## src/rtl/rom_dot_seq.sv

```systemverilog
// rom_dot_seq: operand-pair sequencer feeding an external 4x4 multiply ROM.
//
// Accepts 4-bit operand pairs over a valid/ready handshake, registers them
// onto the ROM address ports, accumulates the ROM's 8-bit products, and
// after N pairs offers the dot-product sum over a valid/ready handshake.
//
// Ports:
//   clk         clock, rising edge
//   rst_n       asynchronous active-low reset
//   in_valid    operand pair valid
//   in_ready    pair can be accepted this cycle
//   a, b        operands
//   rom_n1/n2   registered ROM address drive
//   rom_result  ROM product (combinational from rom_n1/rom_n2)
//   out_valid   acc_out holds a completed sum
//   out_ready   downstream takes the sum
//   acc_out     accumulated sum (mod 2^ACC_W)
//   ovf         sticky wrap flag for the current sum
module rom_dot_seq #(
  parameter int N     = 4,
  parameter int ACC_W = 10,
  parameter int CNT_W = 3
) (
  input  logic             clk,
  input  logic             rst_n,
  input  logic             in_valid,
  output logic             in_ready,
  input  logic [3:0]       a,
  input  logic [3:0]       b,
  output logic [3:0]       rom_n1,
  output logic [3:0]       rom_n2,
  input  logic [7:0]       rom_result,
  output logic             out_valid,
  input  logic             out_ready,
  output logic [ACC_W-1:0] acc_out,
  output logic             ovf
);

  typedef enum logic [1:0] {
    ST_ACCEPT = 2'd0,
    ST_LOOKUP = 2'd1,
    ST_DONE   = 2'd2
  } state_e;

  // The add is done wide enough to hold both the full product and one
  // carry bit, so any bit above ACC_W marks a wrap even when ACC_W < 8.
  localparam int EXT_W = ((ACC_W > 8) ? ACC_W : 8) + 1;

  state_e             state_q, state_d;
  logic [3:0]         n1_q, n1_d;
  logic [3:0]         n2_q, n2_d;
  logic [ACC_W-1:0]   acc_q, acc_d;
  logic               ovf_q, ovf_d;
  logic [CNT_W-1:0]   cnt_q, cnt_d;

  logic [EXT_W-1:0]   sum_ext;
  logic               wrap;

  assign sum_ext = EXT_W'(acc_q) + EXT_W'(rom_result);
  assign wrap    = |sum_ext[EXT_W-1:ACC_W];

  always_ff @(posedge clk or negedge rst_n) begin
    if (!rst_n) begin
      state_q <= ST_ACCEPT;
      n1_q    <= '0;
      n2_q    <= '0;
      acc_q   <= '0;
      ovf_q   <= 1'b0;
      cnt_q   <= '0;
    end else begin
      state_q <= state_d;
      n1_q    <= n1_d;
      n2_q    <= n2_d;
      acc_q   <= acc_d;
      ovf_q   <= ovf_d;
      cnt_q   <= cnt_d;
    end
  end

  always_comb begin
    state_d = state_q;
    n1_d    = n1_q;
    n2_d    = n2_q;
    acc_d   = acc_q;
    ovf_d   = ovf_q;
    cnt_d   = cnt_q;
    case (state_q)
      ST_ACCEPT: begin
        if (in_valid) begin
          n1_d    = a;
          n2_d    = b;
          state_d = ST_LOOKUP;
        end
      end
      ST_LOOKUP: begin
        // ROM output reflects the address registered on the previous edge.
        acc_d = sum_ext[ACC_W-1:0];
        ovf_d = ovf_q | wrap;
        if (cnt_q == CNT_W'(N - 1)) begin
          cnt_d   = '0;
          state_d = ST_DONE;
        end else begin
          cnt_d   = cnt_q + CNT_W'(1);
          state_d = ST_ACCEPT;
        end
      end
      ST_DONE: begin
        if (out_ready) begin
          acc_d   = '0;
          ovf_d   = 1'b0;
          state_d = ST_ACCEPT;
        end
      end
      default: state_d = ST_ACCEPT;
    endcase
  end

  assign in_ready  = (state_q == ST_ACCEPT);
  assign out_valid = (state_q == ST_DONE);
  assign rom_n1    = n1_q;
  assign rom_n2    = n2_q;
  assign acc_out   = acc_q;
  assign ovf       = ovf_q;

endmodule

```

## config.mk

```make
export PLATFORM = ihp-sg13g2
export DESIGN_NAME = rom_dot_seq
export DESIGN_NICKNAME = d
export VERILOG_FILES = /design/src/rtl/rom_dot_seq.sv
export SDC_FILE = /design/constraint.sdc
export NUM_CORES = 1
export LEC_CHECK = 0
export BUFFER_PORTS_ARGS = -buffer_cell sg13g2_buf_2
export CELL_PAD_IN_SITES_DETAIL_PLACEMENT = 1
export CELL_PAD_IN_SITES_GLOBAL_PLACEMENT = 1
export CORE_MARGIN = 17
export CORE_UTILIZATION = 25
export CTS_CLUSTER_DIAMETER = 50
export DETAILED_ROUTE_END_ITERATION = 6
export MAX_ROUTING_LAYER = Metal4
export PLACE_DENSITY = 0.54
export SYNTH_ARGS = -nofsm -noshare
export SYNTH_HDL_FRONTEND = slang
export SYNTH_SLANG_ARGS = --single-unit
```

## constraint.sdc

```tcl
create_clock -name clk -period 1.1 [get_ports clk]
set_input_delay 0.11 -clock clk [delete_from_list [all_inputs] [get_ports clk]]
set_output_delay 0.11 -clock clk [all_outputs]
set_load 0.05 [all_outputs]
```

==> results of run 1 <==
==> routing by layer <==
metal | global-route usage, % | routed length, µm | vias to the layer above
Metal5 | - | 0 | -
Metal4 | 0 | 23 | 0
Metal3 | 7.95 | 2890 | 8
Metal2 | 13.3 | 3940 | 681
Metal1 | - | - | 814
==> sequential cells by signal (all words and copies together) (netlist names) <==
name,count
acc_out,10
cnt_q,3
ovf,1
state_q,2
rom_n2,4
rom_n1,4
==> what timing repair did <==
action / CTS / global route
hold buffers: 0 / 0
endpoints found under the setup margin: 7 / 8
setup buffers: 2 / 3
pin swaps: 9 / 13
gates resized for setup: 3 / 2
==> power groups by stage <==
| stage | sequential, µW | combinational (µW) | clock (µW) |
|---|---|---|---|
| floorplan | 2280 | 898 | 0 |
| detailed placement | 1850 | 1990 | 0 |
| global placement | 1850 | 1970 | 0 |
| global route | 1870 | 2230 | 456 |
| CTS | 1830 | 2030 | 421 |
| finish | 1830 | 2020 | 401 |
==> cell type report <==
| cell class | count | area (µm²) | share of cell area (%) |
|---|---|---|---|
| Timing Repair Buffer | 89 | 737 | 21.1 |
| Clock buffer | 8 | 94.3 | 2.70 |
| Sequential cell | 24 | 1190 | 34.0 |
| Multi-Input combinational cell | 131 | 1400 | 40.2 |
| Inverter | 12 | 67.1 | 1.92 |
==> logic make-up (layout without fill, tap and decap cells) <==
kind of cell / after synthesis / in the layout / share of synthesized area (%)
AOI/OAI and AO/OA: 46 / 46 / 18.3
buffers and inverters: 20 / 109 / 4.72
muxes: 9 / 9 / 6.07
DFF: 24 / 24 / 43.7
and+or+nand+nor: 67 / 67 / 22.3
xor gates and xnor gates: 9 / 9 / 4.86
==> per-stage QoR <==
step,setup slack (ps),power (µW),hold slack [ps],util (%),TNS [ps]
5_1_grt,-242,4550,94.0,34.4,-1390
3_3_place_gp,-68.5,3810,267,33.0,-207
2_1_floorplan,-109,3180,207,-,-226
3_5_place_dp,-101,3840,270,33.0,-346
6_report,-124,4250,107,34.4,-532
4_1_cts,-83.7,4280,98.4,34.2,-393
==> Yosys cell counts, drive strengths merged <==
master,count,area (µm²)
nand2,15,109
and3,6,76.2
a21oi,20,181
dfrbpq,24,1180
buf,8,59.9
and4,1,14.5
nand3,3,27.2
o21ai,8,72.6
inv,12,67.1
nor3,4,36.3
xor2,2,29.0
xnor2,7,102
or4,1,14.5
nor2b,3,27.2
nand4,2,21.8
a21o,4,50.8
nand2b,2,18.1
nor2,16,116
or2,3,27.2
a22oi,4,43.4
mux2,9,163
or3,2,25.4
a221oi,10,145
nor4,2,21.8
and2,7,63.5
==> final timing paths <==
check	cells past startpoint	endpoint	slack (ps)	start
worst max-delay path	9	acc_out[7]	-120	acc_out[1]
worst min-delay path	2	rom_n1[2]	110	a[2]
worst max register to register	9	acc_out[7]	-120	acc_out[1]
worst min register to register	1	cnt_q[2]	280	cnt_q[2]
max in group asynchronous	2	rom_n1[0]	720	rst_n
min in group asynchronous	1	cnt_q[0]	140	rst_n
==> results by group, run 1 <==
Route
  • Wire per inst: 26.0 µm
  • Vias: 1503
  • Antenna-violating nets left: 0
  • Drt via density: 5.69
  • Detailed Route Iter0 Violations: 73
  • Routed WL: 6.85 mm
  • DRC: 0
  • Pre-Repair DR Iteration Count: 4

STA
  • Unrepaired setup endpoints after global routing: yes
  • F_max: 0.817 GHz
  • Worst-Margin Slew: 195 ps
  • Pins over their fanout limit: 0
  • Tmin final: 1220 ps
  • Setup Skew: 2.25 ps
  • Period utilization: 111%
  • Setup violations, final: 7
  • Slew HR: 92.2%
  • Final slew viol count: 0
  • Final worst setup slack: -124 ps
  • Fin. Hold Viols: 0

Setup path
  • CP max stage delay: 210 ps
  • Worst EP arrival: 1300 ps
  • Worst path slowest cell: dfrbpq_2
  • CP delay by family, top: compound AO/OA/AOI/OAI gates
  • Critical path launch point type: register
  • Worst Path Buf+Inv: 3
  • Crit-path cells: buf_1, buf_2, and3_1, a221oi_1, a221oi_1, buf_2, mux2_1, nand2b_1, a21oi_1
  • CP Class: register to register
  • Setup crit end kind: register
  • Critical Path RT: 1170 ps
  • Crit-path max FO: 5

Power
  • Power density cells: 1220 nW/µm²
  • Psw: 1640 µW
  • Sw Share: 38.5%
  • Clk pwr share: 9.4%
  • Peak supply drop: 6.57 mV
  • Flop pwr share: 42.9%
  • P_leak: 0.407 µW
  • Internal power: 2620 µW
  • Combinational power share: 47.6%

Floorplanning
  • Row count: 26
  • Die area: 19000 µm²
  • # Taps: 0
  • Initial core utilization: 26.5%
  • Die X: 138 µm
  • Core area: 10100 µm²
  • # IOs: 41
  • Die height: 138 µm

Clock tree
  • H-tree levels: 2
  • Clk root buf: buf_4
  • Worst skew pair latency: 190 ps
  • Num CTS Buffers: 5
  • CTS tree: built
  • Worst-case clock buffer depth: 2
  • Reg clk slew, reported paths: 50 ps
  • Number of sinks on the clock net: 24

Finish
  • Post-route cell area: 3490 µm²
  • Area growth syn-to-layout: 29.8%
  • Antenna diode count: 0
  • Leading cell type in the layout, fill and taps excluded: buf_2
  • Most frequent cells in the layout: 50 x buf_2, 42 x buf_1, 19 x a21oi_1
  • Layout cell share with drive strength beyond 1: 25.4%
  • NumNets Final: 283
  • Layout Cells excl Fill: 264
  • Filler cell count: 764

Status
  • Run status: finished with violations
  • Failing checks: negative setup slack

Place
  • Placed Cells: 252
  • Gpl congestion: 0.598
  • Hpwl dp: 5.61 mm
  • Number of port buffers: 40
  • Placed cell area: 3350 µm²

Logic synthesis
  • Syn Std Cell Area: 2690 µm²
  • Mapped Nets: 195
  • Mapped Cells: 175
  • YS warnings: 1
  • Yosys cell types: 27
  • Flops & latches, synth: 24
  • Register area share after synthesis: 43.7%
  • Avg Inst Size Synth: 15.4 µm²

GRT
  • Initial antenna violation count: 0
  • Largest net degree at the start of global routing: 9
  • Grt ovf: 0
  • GR Util All Layers: 7.16%
  • Vias in the first global route: 1689
  • First-pass GRT wire length: 11.0 mm

Run
  • Max-Cap Viols: 0

Worst hold path
  • Hold Crit Class: input pin to register
Note: power is estimated with default switching activity, not from simulation.
==> inputs of run 2 (changes only) <==
--- a/config.mk
+++ b/config.mk
@@ -5,12 +5,14 @@
 export SDC_FILE = /design/constraint.sdc
 export NUM_CORES = 1
 export LEC_CHECK = 0
-export BUFFER_PORTS_ARGS = -buffer_cell sg13g2_buf_2
+export ABC_CLOCK_PERIOD_IN_PS = 1100
+export BUFFER_PORTS_ARGS = -buffer_cell sg13g2_buf_1
 export CELL_PAD_IN_SITES_DETAIL_PLACEMENT = 1
 export CELL_PAD_IN_SITES_GLOBAL_PLACEMENT = 1
 export CORE_MARGIN = 17
 export CORE_UTILIZATION = 25
 export CTS_CLUSTER_DIAMETER = 50
+export CTS_CLUSTER_SIZE = 6
 export DETAILED_ROUTE_END_ITERATION = 6
 export MAX_ROUTING_LAYER = Metal4
 export PLACE_DENSITY = 0.54
==> run 2 against run 1 <==
The run still ends with negative setup slack unresolved; design area decreased by 0.68%; first-iteration DRC count is 49% lower; global-route usage is 0.40 points lower; hold slack lost 2.3 ps; clock skew up 3.5 ps; flip-flop and latch count is the same; critical endpoint is now acc_out[9].
==> results by group, run 2 (synthesized netlist as in run 1, its figures left out) <==
Finish
  • Filler cell count: 788
  • Antenna diode count: 0
  • Max reg flops: 10
  • Multi-input logic area: 1420 µm²
  • Final core utilization: 34.2%
  • Area growth syn-to-layout: 28.9%
  • NumNets Final: 288
  • Most frequent cells in the layout: 89 x buf_1, 19 x a21oi_1, 17 x dfrbpq_1
  • Register area: 1190 µm²
  • Layout cell share with drive strength beyond 1: 10.8%
  • Leading cell type in the layout, fill and taps excluded: buf_1

Worst hold path
  • Hold_sp: b[1]
  • Hold Crit Class: input pin to register

Floorplanning
  • # IOs: 41
  • Row count: 26
  • Die height: 138 µm
  • Core area: 10100 µm²
  • Initial core utilization: 26.5%
  • Die X: 138 µm
  • # Taps: 0
  • Die area: 19000 µm²

Power
  • P_leak: 0.399 µW
  • Total power: 4190 µW
  • Clk pwr share: 9.6%
  • Psw: 1630 µW
  • Peak supply drop: 6.07 mV
  • Power density cells: 1210 nW/µm²
  • Flop pwr share: 43.5%
  • Internal power: 2560 µW
  • Combinational power share: 46.9%
  • Sw Share: 38.9%

Setup path
  • Setup crit end kind: register
  • Critical path launch point type: register
  • Worst EP arrival: 1270 ps
  • Critical Path RT: 1160 ps
  • Worst R2R Setup Slack: -110 ps
  • CP max stage delay: 210 ps
  • Worst path slowest cell: dfrbpq_2
  • Worst r2r src: acc_out[1]
  • Crit-path max FO: 5
  • CP delay by family, top: compound AO/OA/AOI/OAI gates
  • CP Class: register to register
  • Crit-path cells: a22oi_1, o21ai_1, a221oi_1, o21ai_1, nand4_1, a221oi_1
  • Worst Path Buf+Inv: 0
  • Critical path launch point: acc_out[1]

Clock tree
  • Worst-case clock buffer depth: 2
  • Clk root buf: buf_4
  • Number of sinks on the clock net: 24
  • H-tree levels: 2
  • CTS tree: built
  • Worst skew pair latency: 190 ps
  • Reg clk slew, reported paths: 50 ps
  • Num CTS Buffers: 5

Route
  • Antenna-violating nets left: 0
  • Metal2 WL: 3.73 mm
  • Vias: 1491
  • Wire length on Metal3: 2.86 mm
  • DR WL Metal4: 8 µm
  • Drt via density: 5.54
  • Pre-Repair DR Iteration Count: 4
  • Detailed Route Iter0 Violations: 37
  • DRC: 0
  • Wire per inst: 24.5 µm
  • Routed WL: 6.60 mm

GRT
  • GR Util All Layers: 6.77%
  • Largest net degree at the start of global routing: 9
  • First-pass GRT wire length: 10.5 mm
  • Vias in the first global route: 1654
  • Initial antenna violation count: 0
  • Grt ovf: 0

STA
  • Tmin final: 1210 ps
  • F_max: 0.823 GHz
  • Pins over their fanout limit: 0
  • Setup Skew: 5.74 ps
  • Setup_tns: -555 ps
  • Period utilization: 110%
  • Fin. Hold Viols: 0
  • Worst-Margin Slew: 237 ps
  • Final worst setup slack: -115 ps
  • WHS: 105 ps
  • Slew HR: 90.5%
  • Unrepaired setup endpoints after global routing: yes
  • Setup violations, final: 7
  • Final slew viol count: 0

Run
  • Max-Cap Viols: 0

Status
  • Run status: finished with violations
  • Failing checks: negative setup slack

Place
  • Gpl congestion: 0.606
  • Hpwl dp: 5.45 mm
  • Number of port buffers: 40
-- run 2: layout make-up --
type,instances,area share (%)
Multi-Input combinational cell,131,41.0
Sequential cell,24,34.3
Timing Repair Buffer,94,20.1
Clock buffer,8,2.72
Inverter,12,1.94
-- run 2: metrics by stage --
stage | area [µm²] | setup slack [ps] | std cells
6_report | 3470 | -115 | 269
5_1_grt | 3470 | -224 | 269
4_1_cts | 3420 | -80.5 | 266
3_5_place_dp | 3290 | -96.3 | 255
3_3_place_gp | 3290 | -62.1 | 255
2_1_floorplan | 2740 | -109 | 175
-- run 2: metal layers --
layer	vias to the layer above	share of wire (%)	track usage, %
Metal5	-	0	-
Metal4	0	0.12	0
Metal3	4	43	7.74
Metal2	663	57	12.2
Metal1	824	-	-
-- run 2: path summary, 6_finish.rpt --
path | endpoint | cells past startpoint
max | acc_out[9] | 6
min | rom_n2[1] | 2
max reg2reg | acc_out[9] | 6
min reg2reg | cnt_q[2] | 1
max in group asynchronous | rom_n1[0] | 2
min in group asynchronous | cnt_q[2] | 1
-- run 2: power by group through the flow --
stage               Combinational, µW  Sequential, µW  Clock (µW)
floorplan                         898            2280           0
global placement                 1890            1850           0
detailed placement               1910            1850           0
CTS                              1950            1830         425
global route                     2170            1860         455
finish                           1970            1820         400
-- run 2: timing repair --
item | CTS | global route
endpoints found under the hold margin | 0 | 0
setup buffers | 3 | 3
setup endpoints to repair | 7 | 8
pin swaps | 4 | 14
hold buffers | 0 | 0
gates resized for setup | 3 | 5
-- run 2: worst reg2reg max path, stage delays in order (launching register included) --
cell and delay, ps:
dfrbpq_2 210, a22oi_1 100, o21ai_1 130, a221oi_1 140, o21ai_1 200, nand4_1 140
a221oi_1 160
==> inputs of run 3 (changes only) <==
--- a/config.mk
+++ b/config.mk
@@ -5,6 +5,7 @@
 export SDC_FILE = /design/constraint.sdc
 export NUM_CORES = 1
 export LEC_CHECK = 0
+export ABC_AREA = 1
 export ABC_CLOCK_PERIOD_IN_PS = 1100
 export BUFFER_PORTS_ARGS = -buffer_cell sg13g2_buf_1
 export CELL_PAD_IN_SITES_DETAIL_PLACEMENT = 1
@@ -15,7 +16,8 @@
 export CTS_CLUSTER_SIZE = 6
 export DETAILED_ROUTE_END_ITERATION = 6
 export MAX_ROUTING_LAYER = Metal4
-export PLACE_DENSITY = 0.54
+export PLACE_DENSITY = 0.55
+export REMOVE_ABC_BUFFERS = 1
 export SYNTH_ARGS = -nofsm -noshare
 export SYNTH_HDL_FRONTEND = slang
 export SYNTH_SLANG_ARGS = --single-unit
==> run 3 against run 2 <==
The flow still finishes with violations (negative setup slack); die area is 15% lower; critical path depth is 8 higher; global-route usage is 0.81 points lower; combinational power is 9% lower; sequential power hardly changed; clock-buffer cell count is 3 lower; design area is 18% lower; power is 4.6% lower; synthesized area is 19% lower; flip-flop and latch count stayed put; maximum frequency is 11% lower; largest cell class is now registers.
==> results by group, run 3 <==
Route
  • Routed WL: 4.85 mm
  • Drt via density: 5.18
  • DR WL Metal4: 10 µm
  • Detailed Route Iter0 Violations: 28
  • Pre-Repair DR Iteration Count: 2
  • Metal2 WL: 2.46 mm
  • Vias: 1103
  • Antenna-violating nets left: 0
  • Wire per inst: 22.8 µm
  • Wire length on Metal3: 2.38 mm
  • DRC: 0

Setup path
  • Setup crit end kind: register
  • Crit-path cells: nand2_2, o21ai_1, nand2_2, nand3_1, nand3_1, nand2_2, nand3_1, nand2_2, nand2_2, nand2_2, nand2_2, nand2_2, nand3_1, nand2_1
  • Critical Path RT: 1180 ps
  • Crit-path max FO: 3
  • Worst path slowest cell: dfrbpq_1
  • Worst EP arrival: 1440 ps
  • Most common cell on crit path: nand2_2
  • CP max stage delay: 190 ps
  • CP Class: register to register
  • Critical path launch point type: register

Power
  • Psw: 1520 µW
  • Sw Share: 38.0%
  • Total power: 3990 µW
  • Clk pwr share: 9.0%
  • Flop pwr share: 46.0%
  • Power density cells: 1410 nW/µm²
  • Peak supply drop: 8.74 mV
  • P_leak: 0.336 µW
  • Internal power: 2470 µW
  • Combinational power share: 45.1%

Finish
  • Antenna diode count: 0
  • Post-route cell area: 2840 µm²
  • Layout cell share with drive strength beyond 1: 12.2%
  • Leading cell type in the layout, fill and taps excluded: buf_1
  • Final core utilization: 33.7%
  • NumNets Final: 235
  • Layout Cells excl Fill: 213
  • Area growth syn-to-layout: 30.5%
  • Most frequent cells in the layout: 73 x buf_1, 25 x nand2_1, 23 x dfrbpq_1
  • Max reg flops: 10

Logic synthesis
  • Flops & latches, synth: 24
  • Most numerous cell in the Yosys netlist: nand2_1
  • Synth top area share: 54.1%
  • YS warnings: 1
  • Leading area contributor after synthesis: dfrbpq_1
  • Top post-synthesis cells by area: dfrbpq_1 54%, nand2_1 9.3%, mux2_1 6.7%
  • Yosys cell types: 20
  • Register area share after synthesis: 54.1%
  • Avg Inst Size Synth: 16.6 µm²
  • Top FF cell, synth: dfrbpq_1
  • Synth top cells by count: 28 x nand2_1, 24 x dfrbpq_1, 14 x inv_1
  • Syn Std Cell Area: 2170 µm²
  • Mapped Cells: 131

STA
  • Setup violations, final: 7
  • Fin. Hold Viols: 0
  • F_max: 0.733 GHz
  • Period utilization: 124%
  • Worst-Margin Slew: 232 ps
  • Unrepaired setup endpoints after global routing: yes
  • Setup Skew: 7.93 ps
  • WHS: 82.1 ps
  • Tmin final: 1360 ps
  • Pins over their fanout limit: 0
  • Final slew viol count: 0
  • Slew HR: 90.7%
  • Final worst setup slack: -264 ps

Clock tree
  • Hold_buf cts: 0
  • Num CTS Buffers: 5
  • Clk root buf: buf_4
  • Worst skew pair latency: 190 ps
  • Reg clk slew, reported paths: 50 ps
  • Worst-case clock buffer depth: 2
  • H-tree levels: 2
  • CTS tree: built
  • Number of sinks on the clock net: 24

Place
  • Hpwl dp: 3.75 mm
  • Number of port buffers: 40
  • Placed cell area: 2620 µm²
  • Gpl congestion: 0.681
  • Placed Cells: 193

GRT
  • Metal4 GRT Util: 0%
  • GR Util Metal2: 9.94%
  • First-pass GRT wire length: 7.48 mm
  • Grt ovf: 0
  • Busiest layer in global routing: Metal2
  • Metal3 usage: 7.45%
  • Largest net degree at the start of global routing: 9
  • GR Util All Layers: 5.96%
  • Initial antenna violation count: 0
  • Vias in the first global route: 1232

Floorplanning
  • Die X: 127 µm
  • Die height: 127 µm
  • # Taps: 0
  • Initial core utilization: 25.9%
  • Core area: 8400 µm²
  • Row count: 24
  • Die area: 16200 µm²
  • # IOs: 41

Run
  • Max-Cap Viols: 0

Worst hold path
  • Hold Crit Class: input pin to register

Status
  • Run status: finished with violations
  • Failing checks: negative setup slack
## run 3: cell count changes after synthesis, moves of 4 or more
cell,delta
a21oi_1,-17
nand2_2,+6
xor2_1,+4
nor2_1,-9
buf_1,-6
xnor2_1,-4
and2_1,-7
nand2_1,+13
and3_1,-6
a221oi_1,-10
o21ai_1,+5
## run 3: metrics by stage
stage                     worst slack [ps]  TNS (ps)
after floorplan                       -285     -2430
after global placement                -128      -345
after detailed placement              -199      -547
after CTS                             -209      -956
after global routing                  -392     -2040
final                                 -264     -1150
## run 3: layout make-up
| cell class | instances | area, µm² |
|---|---|---|
| Clock buffer | 5 | 72.6 |
| Fill cell | 640 | 5570 |
| Inverter | 15 | 83.5 |
| Sequential cell | 24 | 1180 |
| Multi-Input combinational cell | 90 | 918 |
| Timing Repair Buffer | 79 | 584 |
## run 3: cell families (layout without fill, tap and decap cells)
group,Yosys count,in the layout,synth area share [%]
DFF,24,24,54.1
AOI/OAI and AO/OA,18,18,7.76
xor gates and xnor gates,9,9,6.01
muxes,8,8,6.68
and+or+nand+nor,55,55,20.6
buffers and inverters,17,99,4.84
## run 3: path summary, 6_finish.rpt
path                              end  startpoint  cells past startpoint  slack, ps
min reg2reg                state_q[1]    cnt_q[2]                      1        270
min in group asynchronous   rom_n2[3]       rst_n                      1        230
max reg2reg                acc_out[9]  acc_out[0]                     14       -260
min                        state_q[0]    in_valid                      3         80
max                        acc_out[9]  acc_out[0]                     14       -260
max in group asynchronous    cnt_q[2]       rst_n                      2        650
## run 3: power groups by stage
stage	registers (µW)	logic, µW	clock network, µW
floorplan	2330	677	0
global placement	1840	1650	0
detailed placement	1850	1670	0
CTS	1840	1790	373
global route	1870	1960	401
finish	1840	1800	359
## run 3: worst max-delay path, delay by kind of cell, from the launching register on
| kind | cells | cell delay (ps) |
|---|---|---|
| DFF | 1 | 190 |
| AOI/OAI and AO/OA | 1 | 160 |
| and+or+nand+nor | 13 | 900 |
## run 3: layer usage
metal / vias up / share of wire (%)
Metal3: 4 / 49
Metal5: - / 0
Metal2: 498 / 51
Metal4: 0 / 0.21
Metal1: 601 / -
## run 3: timing repair
action	in CTS	in global routing
setup endpoints to repair	4	8
setup buffers	17	6
pin swaps	8	5
resized for setup	3	7
endpoints found under the hold margin	0	0
